<file path="config.mk">
export PLATFORM = ihp-sg13g2
export DESIGN_NAME = sb_tx_serializer
export DESIGN_NICKNAME = d
export VERILOG_FILES = /design/src/rtl/sb_pkg.sv /design/src/rtl/sb_crc16_serial.sv /design/src/rtl/sb_tx_serializer.sv
export SDC_FILE = /design/constraint.sdc
export NUM_CORES = 1
export LEC_CHECK = 0
export ABC_AREA = 1
export BUFFER_PORTS_ARGS = -buffer_cell sg13g2_buf_1
export CORE_UTILIZATION = 48
export CTS_CLUSTER_DIAMETER = 60
export DETAILED_ROUTE_END_ITERATION = 10
export GPL_TIMING_DRIVEN = 1
export MAX_ROUTING_LAYER = Metal4
export PLACE_DENSITY_LB_ADDON = 0.08
export SLEW_MARGIN = 10
export SYNTH_ARGS = -nofsm -noshare
export SYNTH_HDL_FRONTEND = slang
export SYNTH_SLANG_ARGS = --single-unit
</file>
<file path="constraint.sdc">
create_clock -name sb_clk -period 1.5 [get_ports sb_clk]
set_input_delay 0.075 -clock sb_clk [delete_from_list [all_inputs] [get_ports sb_clk]]
set_output_delay 0.075 -clock sb_clk [all_outputs]
set_load 0.02 [all_outputs]
</file>
<file path="src/rtl/sb_pkg.sv">
// Shared sideband definitions: trans_state encodings, framing symbols and CRC-16 constants.
package sb_pkg;

    localparam int          SYM_BITS = 10;
    localparam logic [15:0] CRC_POLY = 16'h8005;
    localparam logic [15:0] CRC_SEED = 16'hFFFF;

    localparam logic [7:0] DLE     = 8'hFE;
    localparam logic [7:0] STX_CMD = 8'h05;
    localparam logic [7:0] STX_RSP = 8'h04;
    localparam logic [7:0] ETX     = 8'h40;
    localparam logic [7:0] LSE     = 8'h80;

    typedef enum logic [1:0] {
        DISCONNECTED_S = 2'd0,
        IDLE_S         = 2'd1,
        START          = 2'd2
    } trans_state_e;

    // Wraps a byte with a low start bit and a high stop bit.
    function automatic logic [SYM_BITS-1:0] frame_byte(input logic [7:0] b);
        return {1'b1, b, 1'b0};
    endfunction

endpackage

</file>
<file path="src/rtl/sb_crc16_serial.sv">
// Bit-serial CRC-16 register, MSB-out feedback; clr reloads the seed and wins over en.
module sb_crc16_serial #(
    parameter logic [15:0] POLY = sb_pkg::CRC_POLY,
    parameter logic [15:0] SEED = sb_pkg::CRC_SEED
) (
    input  logic        clk,
    input  logic        rst,
    input  logic        clr,
    input  logic        en,
    input  logic        d,
    output logic [15:0] crc
);

    logic fb;

    assign fb = d ^ crc[15];

    always_ff @(posedge clk or negedge rst) begin
        if (!rst) begin
            crc <= SEED;
        end else if (clr) begin
            crc <= SEED;
        end else if (en) begin
            crc <= {crc[14:0], 1'b0} ^ (fb ? POLY : 16'h0000);
        end
    end

endmodule

</file>
<file path="src/rtl/sb_tx_serializer.sv">
// Serializes framed sideband symbols onto SBTX, LSB first, substituting CRC bytes when sbtx_sel is set.
module sb_tx_serializer #(
    parameter int          SYM_BITS = sb_pkg::SYM_BITS,
    parameter logic [15:0] CRC_POLY = sb_pkg::CRC_POLY,
    parameter logic [15:0] CRC_SEED = sb_pkg::CRC_SEED
) (
    input  logic                sb_clk,
    input  logic                rst,
    input  logic [SYM_BITS-1:0] trans,
    input  logic [1:0]          trans_state,
    input  logic                crc_en,
    input  logic                sbtx_sel,
    output logic                sbtx,
    output logic                sym_done,
    output logic [15:0]         crc_out
);
    import sb_pkg::*;

    localparam int               CNT_W     = $clog2(SYM_BITS);
    localparam logic [CNT_W-1:0] LAST_BIT  = CNT_W'(SYM_BITS - 1);
    localparam logic [CNT_W-1:0] LAST_DATA = CNT_W'(SYM_BITS - 2);

    logic [CNT_W-1:0]    bit_cnt;
    logic [SYM_BITS-1:0] shifter;
    logic [SYM_BITS-1:0] load_sym;
    logic [7:0]          crc_byte;
    logic                cov;
    logic                crc_byte_idx;
    logic                crc_frozen;
    logic                in_start;
    logic                crc_upd;

    assign in_start = (trans_state == START);
    assign crc_byte = crc_byte_idx ? crc_out[15:8] : crc_out[7:0];
    assign load_sym = sbtx_sel ? frame_byte(crc_byte) : trans;

    // Only the eight data bits of a covered symbol feed the CRC; shifter[0] holds the bit being sent.
    assign crc_upd = in_start && cov && (bit_cnt != '0) && (bit_cnt <= LAST_DATA);

    always_ff @(posedge sb_clk or negedge rst) begin
        if (!rst) begin
            sbtx         <= 1'b0;
            sym_done     <= 1'b0;
            bit_cnt      <= '0;
            shifter      <= '0;
            cov          <= 1'b0;
            crc_byte_idx <= 1'b0;
            crc_frozen   <= 1'b0;
        end else begin
            case (trans_state)
                START: begin
                    bit_cnt  <= (bit_cnt == LAST_BIT) ? '0 : bit_cnt + 1'b1;
                    sym_done <= (bit_cnt == LAST_BIT);
                    if (bit_cnt == '0) begin
                        sbtx    <= load_sym[0];
                        shifter <= load_sym >> 1;
                        if (sbtx_sel) begin
                            // Once CRC emission starts the register must not move again this transaction.
                            crc_byte_idx <= ~crc_byte_idx;
                            crc_frozen   <= 1'b1;
                            cov          <= 1'b0;
                        end else begin
                            cov <= crc_en && !crc_frozen;
                        end
                    end else begin
                        sbtx    <= shifter[0];
                        shifter <= shifter >> 1;
                    end
                end
                IDLE_S: begin
                    sbtx         <= 1'b1;
                    sym_done     <= 1'b0;
                    bit_cnt      <= '0;
                    shifter      <= '0;
                    cov          <= 1'b0;
                    crc_byte_idx <= 1'b0;
                    crc_frozen   <= 1'b0;
                end
                default: begin
                    sbtx         <= 1'b0;
                    sym_done     <= 1'b0;
                    bit_cnt      <= '0;
                    shifter      <= '0;
                    cov          <= 1'b0;
                    crc_byte_idx <= 1'b0;
                    crc_frozen   <= 1'b0;
                end
            endcase
        end
    end

    sb_crc16_serial #(
        .POLY(CRC_POLY),
        .SEED(CRC_SEED)
    ) u_crc (
        .clk(sb_clk),
        .rst(rst),
        .clr(!in_start),
        .en (crc_upd),
        .d  (shifter[0]),
        .crc(crc_out)
    );

endmodule

</file>
==> results of run 1 <==
-- kinds of logic after synthesis --
group / Yosys count / synth area share, %
compound gates: 32 / 10.1
xor+xnor: 3 / 1.44
simple gates: 97 / 25.2
buf+inv: 39 / 8.27
flops: 34 / 55.0
-- Yosys cell counts, drive strengths merged --
cell type  instances
inv               33
nand2             45
nand2b             1
xnor2              3
nand3             16
o21ai              9
buf                6
a21oi             15
dfrbpq            34
a22oi              8
nor2              32
nor3               3
-- path summary, 6_finish.rpt --
kind,start,end,slack (ns)
max,bit_cnt[1],u_crc.crc[9],0.33
min in group asynchronous,rst,shifter[0],0.19
max in group asynchronous,rst,bit_cnt[2],0.93
max reg2reg,bit_cnt[1],u_crc.crc[9],0.33
min,trans[9],shifter[8],0.03
min reg2reg,shifter[5],shifter[4],0.28
-- per-stage QoR --
| stage | utilization, % | instance area (um^2) | hold WS, ns | setup WS [ns] | power (mW) |
|---|---|---|---|---|---|
| after global placement | 55.7 | 3310 | 0.247 | 0.425 | 1.44 |
| final | 58.4 | 3480 | 0.0264 | 0.328 | 1.88 |
| after CTS | 58.4 | 3480 | 0.0191 | 0.330 | 1.89 |
| after global routing | 58.4 | 3480 | 0.0225 | 0.211 | 1.95 |
| after floorplan | - | 3030 | 0.172 | 0.615 | 1.38 |
| after detailed placement | 55.7 | 3310 | 0.255 | 0.357 | 1.44 |
-- final cells by class --
| class | count | area share (%) |
|---|---|---|
| Clock inverter | 6 | 0.939 |
| Timing Repair Buffer | 49 | 10.2 |
| Sequential cell | 34 | 47.9 |
| Clock buffer | 9 | 3.76 |
| Multi-Input combinational cell | 132 | 31.9 |
| Inverter | 33 | 5.22 |
-- worst max-delay path, cell delays in order, from the launching register on --
cell and delay (ns):
sg13g2_dfrbpq_1 0.20, sg13g2_nor2_2 0.08, sg13g2_nand3_1 0.20, sg13g2_nand3_1 0.22, sg13g2_buf_1 0.20, sg13g2_nand3_1 0.11, sg13g2_nand2_1 0.05
-- routing by layer --
layer / vias up / global-route usage (%) / part of all wire [%]
Metal4: 0 / 0 / 1.9
Metal1: 788 / - / -
Metal2: 644 / 17.5 / 56
Metal3: 22 / 9.88 / 43
Metal5: - / - / 0
-- flip-flops by register name, indices dropped and copies added (netlist names) --
register,flops
sbtx,1
shifter,9
bit_cnt,4
sym_done,1
cov,1
crc_byte_idx,1
u_crc.crc,16
crc_frozen,1
-- power groups by stage --
stage          registers (mW)  logic [mW]  clock network (mW)
2_1_floorplan            1.29      0.0882                   0
3_3_place_gp             1.30       0.137                   0
3_5_place_dp             1.30       0.141                   0
4_1_cts                  1.29       0.142               0.457
5_1_grt                  1.29       0.164               0.497
6_report                 1.29       0.142               0.451
==> impl_summary.txt, run 1 <==
----------------------------------------------------
[Worst hold path]
  Number of stages on the worst hold path ... 3
  HP Class ... input pin to flop

[Pwr]
  Static leakage power ... between 150 and 200 nW
  Net switching component of the power ... roughly 0.33 mW
  Part of the power in the clock network ... 24.0%
  Design internal power ... roughly 1.5 mW
  Switching fraction of total power ... between 10% and 20%
  Logic pwr share ... approximately 7.5%
  PD cells ... between 500 and 600 nW/um^2
  IR drop worst, VDD ... between 0.006 and 0.007 V
  Sequential group share of total power ... just under 70%

[Flow run]
  Max_cap viols ... 0

[Cells and area]
  Commonest cells after routing, fill and taps aside ... 49 x sg13g2_buf_1, 44 x sg13g2_nand2_1, 38 x sg13g2_inv_1
  Share of layout cells above drive strength 1 ... under 10%
  Area of the multi-input gates ... 1110 um^2
  Non-filler instance count after layout ... 263
  Most common library cell in the layout ignoring fill and taps ... sg13g2_buf_1
  Total Nets Final ... 275
  Sequential Area ... 1670 um^2
  Total inserted antenna cells ... 0
  Area growth syn-to-layout ... 14.9%
  Fill cells ... around 340

[Worst setup path]
  Max Fanout on Critical Path ... 8
  Data arrival at the endpoint of the critical path ... approximately 1.3 ns
  Number of cells on the worst reg-to-reg path ... 6
  Crit. End Element ... flop
  Critical Path Source Type ... flop
  Worst Path Class, Setup ... flop to flop
  Required time of the critical path ... roughly 1.6 ns

[Yosys]
  Net Count, Synth ... approximately 220
  Synth Warn # ... 1
  Cells after synthesis ... between 200 and 250
  Count of distinct cell types in the synthesized netlist ... 19
  Portion of synthesized cell area occupied by the leading cell type ... between 50% and 60%
  Top area cells in the synthesized netlist ... sg13g2_dfrbpq_1 55%, sg13g2_nand2_1 11%, sg13g2_nor2_1 7.0%, sg13g2_inv_1 5.8%, sg13g2_nand3_1 4.8%
  Combined area of all synthesized cells ... 3030 um^2
  Synth Area per Inst ... about 15 um^2
  Yosys reg bits ... 34
  Register area share after synthesis ... between 50% and 60%
  Cell type with the highest aggregate area in the netlist ... sg13g2_dfrbpq_1

[Timing]
  Total count of hold-check failures in the final report ... 0
  Max-slew violation total from the final report ... 0
  Worst slew slack as a fraction of its limit ... 88.5%
  Transition time at the pin with the least slew margin ... ~0.29 ns
  Final worst path period need ... 1.17 ns
  Final setup TNS ... 0 ns
  Post-route fraction of the period consumed by the critical path ... a little under 80%
  Pins over their fanout limit ... 0
  Number of setup violations in the final report ... 0
  RSZ-0062 raised after global routing ... false
  Post-Route Skew ... ~0.0032 ns
  Fmax ... between 800 and 900 MHz

[Floorplan]
  Tap cell count ... 0
  Area of the die ... about 13000 um^2
  Starting density of the core ... 50.9%
  Die Wd ... about 110 um
  Std-Cell Core Area ... roughly 6000 um^2
  Die Y-Extent ... about 110 um
  # rows ... 20
  I/O pin count ... 34

[Drt]
  Number of remaining DRC errors ... 0
  Metal4 layer wire length in the routed design ... 107 um
  Ratio of routed vias to standard cells ... 5.53
  Residual antenna-violating net count after detailed routing ... 0
  Average wire per standard cell ... about 22 um
  Number of detailed-route iterations in the first pass ... 4
  Detailed-route via count ... roughly 1500
  DRT iter0 DRCs ... 73
  Routed length on Metal2 ... approximately 3100 um
  Post-detailed-routing wire length ... 5670 um
  Metal3 routed wirelength ... between 2000 and 2500 um

[Clocking]
  Post-CTS Resized ... 0
  Number of levels the H-tree was split into ... 3
  TritonCTS clock tree ... done
  Total setup buffers inserted after CTS ... 0
  Clock latency at the later pin of the worst-skew pair ... between 0.2 and 0.25 ns
  TritonCTS sink count ... 34
  Clock Root Buffer ... sg13g2_buf_4
  Number of buffers inserted during clock tree synthesis ... 9
  Maximum root-to-sink buffer count ... 2
  Post-CTS Hold Fix Bufs ... 0
  Clock edge transition at the registers on the reported setup and hold paths ... about 0.04 ns

[Placed design]
  Port Buffer Count ... 33
  Final weighted congestion in routability-driven placement ... ~0.59
  Detailed placer's ending HPWL ... between 4000 and 5000 um
  Number of placed cells counting well taps ... 248

[Global route]
  Antenna violations before repair ... 0
  Sum of overflow across all layers after global routing ... 0
  GRT Util Overall ... slightly above 9%
  Via count of the first global-routing pass ... between 1500 and 2000
  Pin count of the biggest net entering global routing ... 9
  Global-route wire length before repair ... slightly above 9000 um

[Status]
  Run status ... completed

----------------------------------------------------
No activity file was read; power rests on OpenSTA's default activity.
==> run 2: changes to the inputs <==
Clock period 1.5 ns to 1.02 ns, I/O delays scaled along.
==> impl_summary.txt, run 2 (synthesized netlist as in run 1, its figures left out) <==
----------------------------------------------------
[Status]
  Run status ... completed

[Global route]
  GRT Util Overall ... under 10%
  Via count of the first global-routing pass ... approximately 1500
  Global-route wire length before repair ... roughly 9500 um
  Pin count of the biggest net entering global routing ... 9
  Sum of overflow across all layers after global routing ... 0
  Antenna violations before repair ... 0

[Timing]
  Max-slew violation total from the final report ... 0
  Transition time at the pin with the least slew margin ... between 0.2 and 0.25 ns
  Number of setup violations in the final report ... 0
  Post-Route Skew ... about 0.0047 ns
  Post-route fraction of the period consumed by the critical path ... between 90% and 100%
  Final setup TNS ... 0 ns
  Pins over their fanout limit ... 0
  Final worst path period need ... approximately 0.98 ns
  Fmax ... 1030 MHz
  Total count of hold-check failures in the final report ... 0
  Hold Worst Slack ... approximately 0.024 ns
  Worst slew slack as a fraction of its limit ... between 90% and 100%
  RSZ-0062 raised after global routing ... true

[Pwr]
  Static leakage power ... 153 nW
  IR drop worst, VDD ... around 0.0094 V
  PD cells ... roughly 760 nW/um^2
  Post-route total power ... around 2.8 mW

[Drt]
  DRT iter0 DRCs ... 84
  Average wire per standard cell ... approximately 21 um
  Metal4 layer wire length in the routed design ... approximately 120 um
  Residual antenna-violating net count after detailed routing ... 0
  Metal3 routed wirelength ... 2500 um
  Detailed-route via count ... approximately 1500
  Routed length on Metal2 ... 3310 um
  Post-detailed-routing wire length ... about 5900 um
  Highest layer used for signal routing ... Metal4
  Number of detailed-route iterations in the first pass ... 4
  Ratio of routed vias to standard cells ... between 5 and 6
  Number of remaining DRC errors ... 0

[Cells and area]
  Commonest cells after routing, fill and taps aside ... 54 x sg13g2_buf_1, 44 x sg13g2_nand2_1, 36 x sg13g2_inv_1
  Largest registers ... u_crc.crc x16, shifter x9, bit_cnt x4
  Area of the multi-input gates ... around 1100 um^2
  Total Nets Final ... 289
  Sequential Area ... 1670 um^2
  Total inserted antenna cells ... 0
  Most flop-heavy register ... u_crc.crc
  Largest register FFs ... 16
  Share of layout cells above drive strength 1 ... a little over a tenth
  Fill cells ... about 350
  Final design area excluding fillers ... around 3700 um^2
  Area growth syn-to-layout ... 20.7%
  Most common library cell in the layout ignoring fill and taps ... sg13g2_buf_1

[Worst setup path]
  Data arrival at the endpoint of the critical path ... ~1.1 ns
  Worst Path Class, Setup ... flop to flop
  Crit path max-delay cell type ... sg13g2_dfrbpq_2
  Critical Path Source Type ... flop
  CP max stage delay ... about 0.20 ns
  Minimum setup slack among reg-to-reg paths ... 0.04 ns
  Crit. End Element ... flop
  Max Fanout on Critical Path ... 8
  Cell with the most instances on the worst path ... sg13g2_nand2_1
  Required time of the critical path ... 1.13 ns
  Worst path cell trace ... nor2_2 > nand3_1 > buf_2 > nand2_2 > nor3_2 > buf_8 > nand2_1 > nand2_1

[Clocking]
  Clock latency at the later pin of the worst-skew pair ... between 0.2 and 0.25 ns
  Clock Root Buffer ... sg13g2_buf_4
  Number of buffers inserted during clock tree synthesis ... 9
  Clock edge transition at the registers on the reported setup and hold paths ... ~0.040 ns
  Maximum root-to-sink buffer count ... 2
  Number of levels the H-tree was split into ... 3
  TritonCTS clock tree ... done
  TritonCTS sink count ... 34

[Floorplan]
  Area of the die ... 13100 um^2
  Tap cell count ... 0
  # rows ... 20
  Die Y-Extent ... about 110 um
  Die Wd ... 114 um
  Starting density of the core ... 50.9%
  I/O pin count ... 34
  Std-Cell Core Area ... just under 6000 um^2

[Worst hold path]
  HP Class ... input pin to flop

[Placed design]
  Final weighted congestion in routability-driven placement ... a little under 0.6
  Port Buffer Count ... 33
  Detailed placer's ending HPWL ... ~4700 um
  Cell area after placement ... roughly 3400 um^2

[Flow run]
  Max_cap viols ... 0

----------------------------------------------------
==> run 2: cell types whose count changed in the layout (fill, tap and decap cells not counted) <==
| cell | delta |
|---|---|
| sg13g2_dfrbpq_1 | -4 |
| sg13g2_inv_2 | +2 |
| sg13g2_nor2_1 | -2 |
| sg13g2_buf_8 | +1 |
| sg13g2_buf_2 | +4 |
| sg13g2_buf_4 | +2 |
| sg13g2_buf_1 | +5 |
| sg13g2_dlygate4sd3_1 | +2 |
| sg13g2_inv_1 | -2 |
| sg13g2_nor2_2 | +2 |
| sg13g2_dfrbpq_2 | +4 |
==> run 2: critical path: cells and delay by family (launching register included) <==
family | cells | cell delay [ns]
buf+inv | 2 | 0.23
flops | 1 | 0.20
simple gates | 6 | 0.41
==> run 2: routing by layer <==
metal / vias up / track usage, %
Metal3: 31 / 10.6
Metal1: 814 / -
Metal2: 667 / 17.2
Metal5: - / -
Metal4: 0 / 0.0737
==> run 2: power breakdown <==
| part | total [mW] | internal [mW] | switching, mW |
|---|---|---|---|
| logic | 0.227 | 0.0766 | 0.151 |
| registers | 1.89 | 1.87 | 0.0195 |
| clock network | 0.656 | 0.340 | 0.316 |
| total | 2.78 | 2.29 | 0.486 |
==> run 2: cell type report <==
cell class	instances	area share, %
timing repair buffer	63	14.1
clock buffer	9	3.58
clock inverter	6	0.894
inverter	33	5.07
multi-input combinational	132	30.6
sequential	34	45.8
==> run 2: what timing repair did <==
| item | in CTS | in global routing |
|---|---|---|
| pin swaps | 1 | 3 |
| setup buffers | 2 | 6 |
| setup endpoints to repair | 7 | 18 |
| gates resized for setup | 0 | 13 |
| hold buffers | 2 | 0 |
| hold endpoints to repair | 2 | 0 |
==> run 2: path summary, 6_finish.rpt <==
path | start | endpoint | depth (start not counted)
setup / recovery | bit_cnt[1] | u_crc.crc[12] | 8
hold / removal | trans[0] | sbtx | 3
setup reg to reg | bit_cnt[1] | u_crc.crc[12] | 8
hold reg to reg | shifter[8] | shifter[7] | 2
max in group asynchronous | rst | sym_done | 2
min in group asynchronous | rst | u_crc.crc[9] | 1
==> run 2: metrics by stage <==
stage	setup slack (ns)	instances	util (%)
6_report	0.0445	277	61.4
5_1_grt	-0.0200	277	61.4
4_1_cts	0.0251	271	60.1
3_5_place_dp	-0.0196	252	56.5
3_3_place_gp	0.0494	252	56.5
2_1_floorplan	0.135	205	-
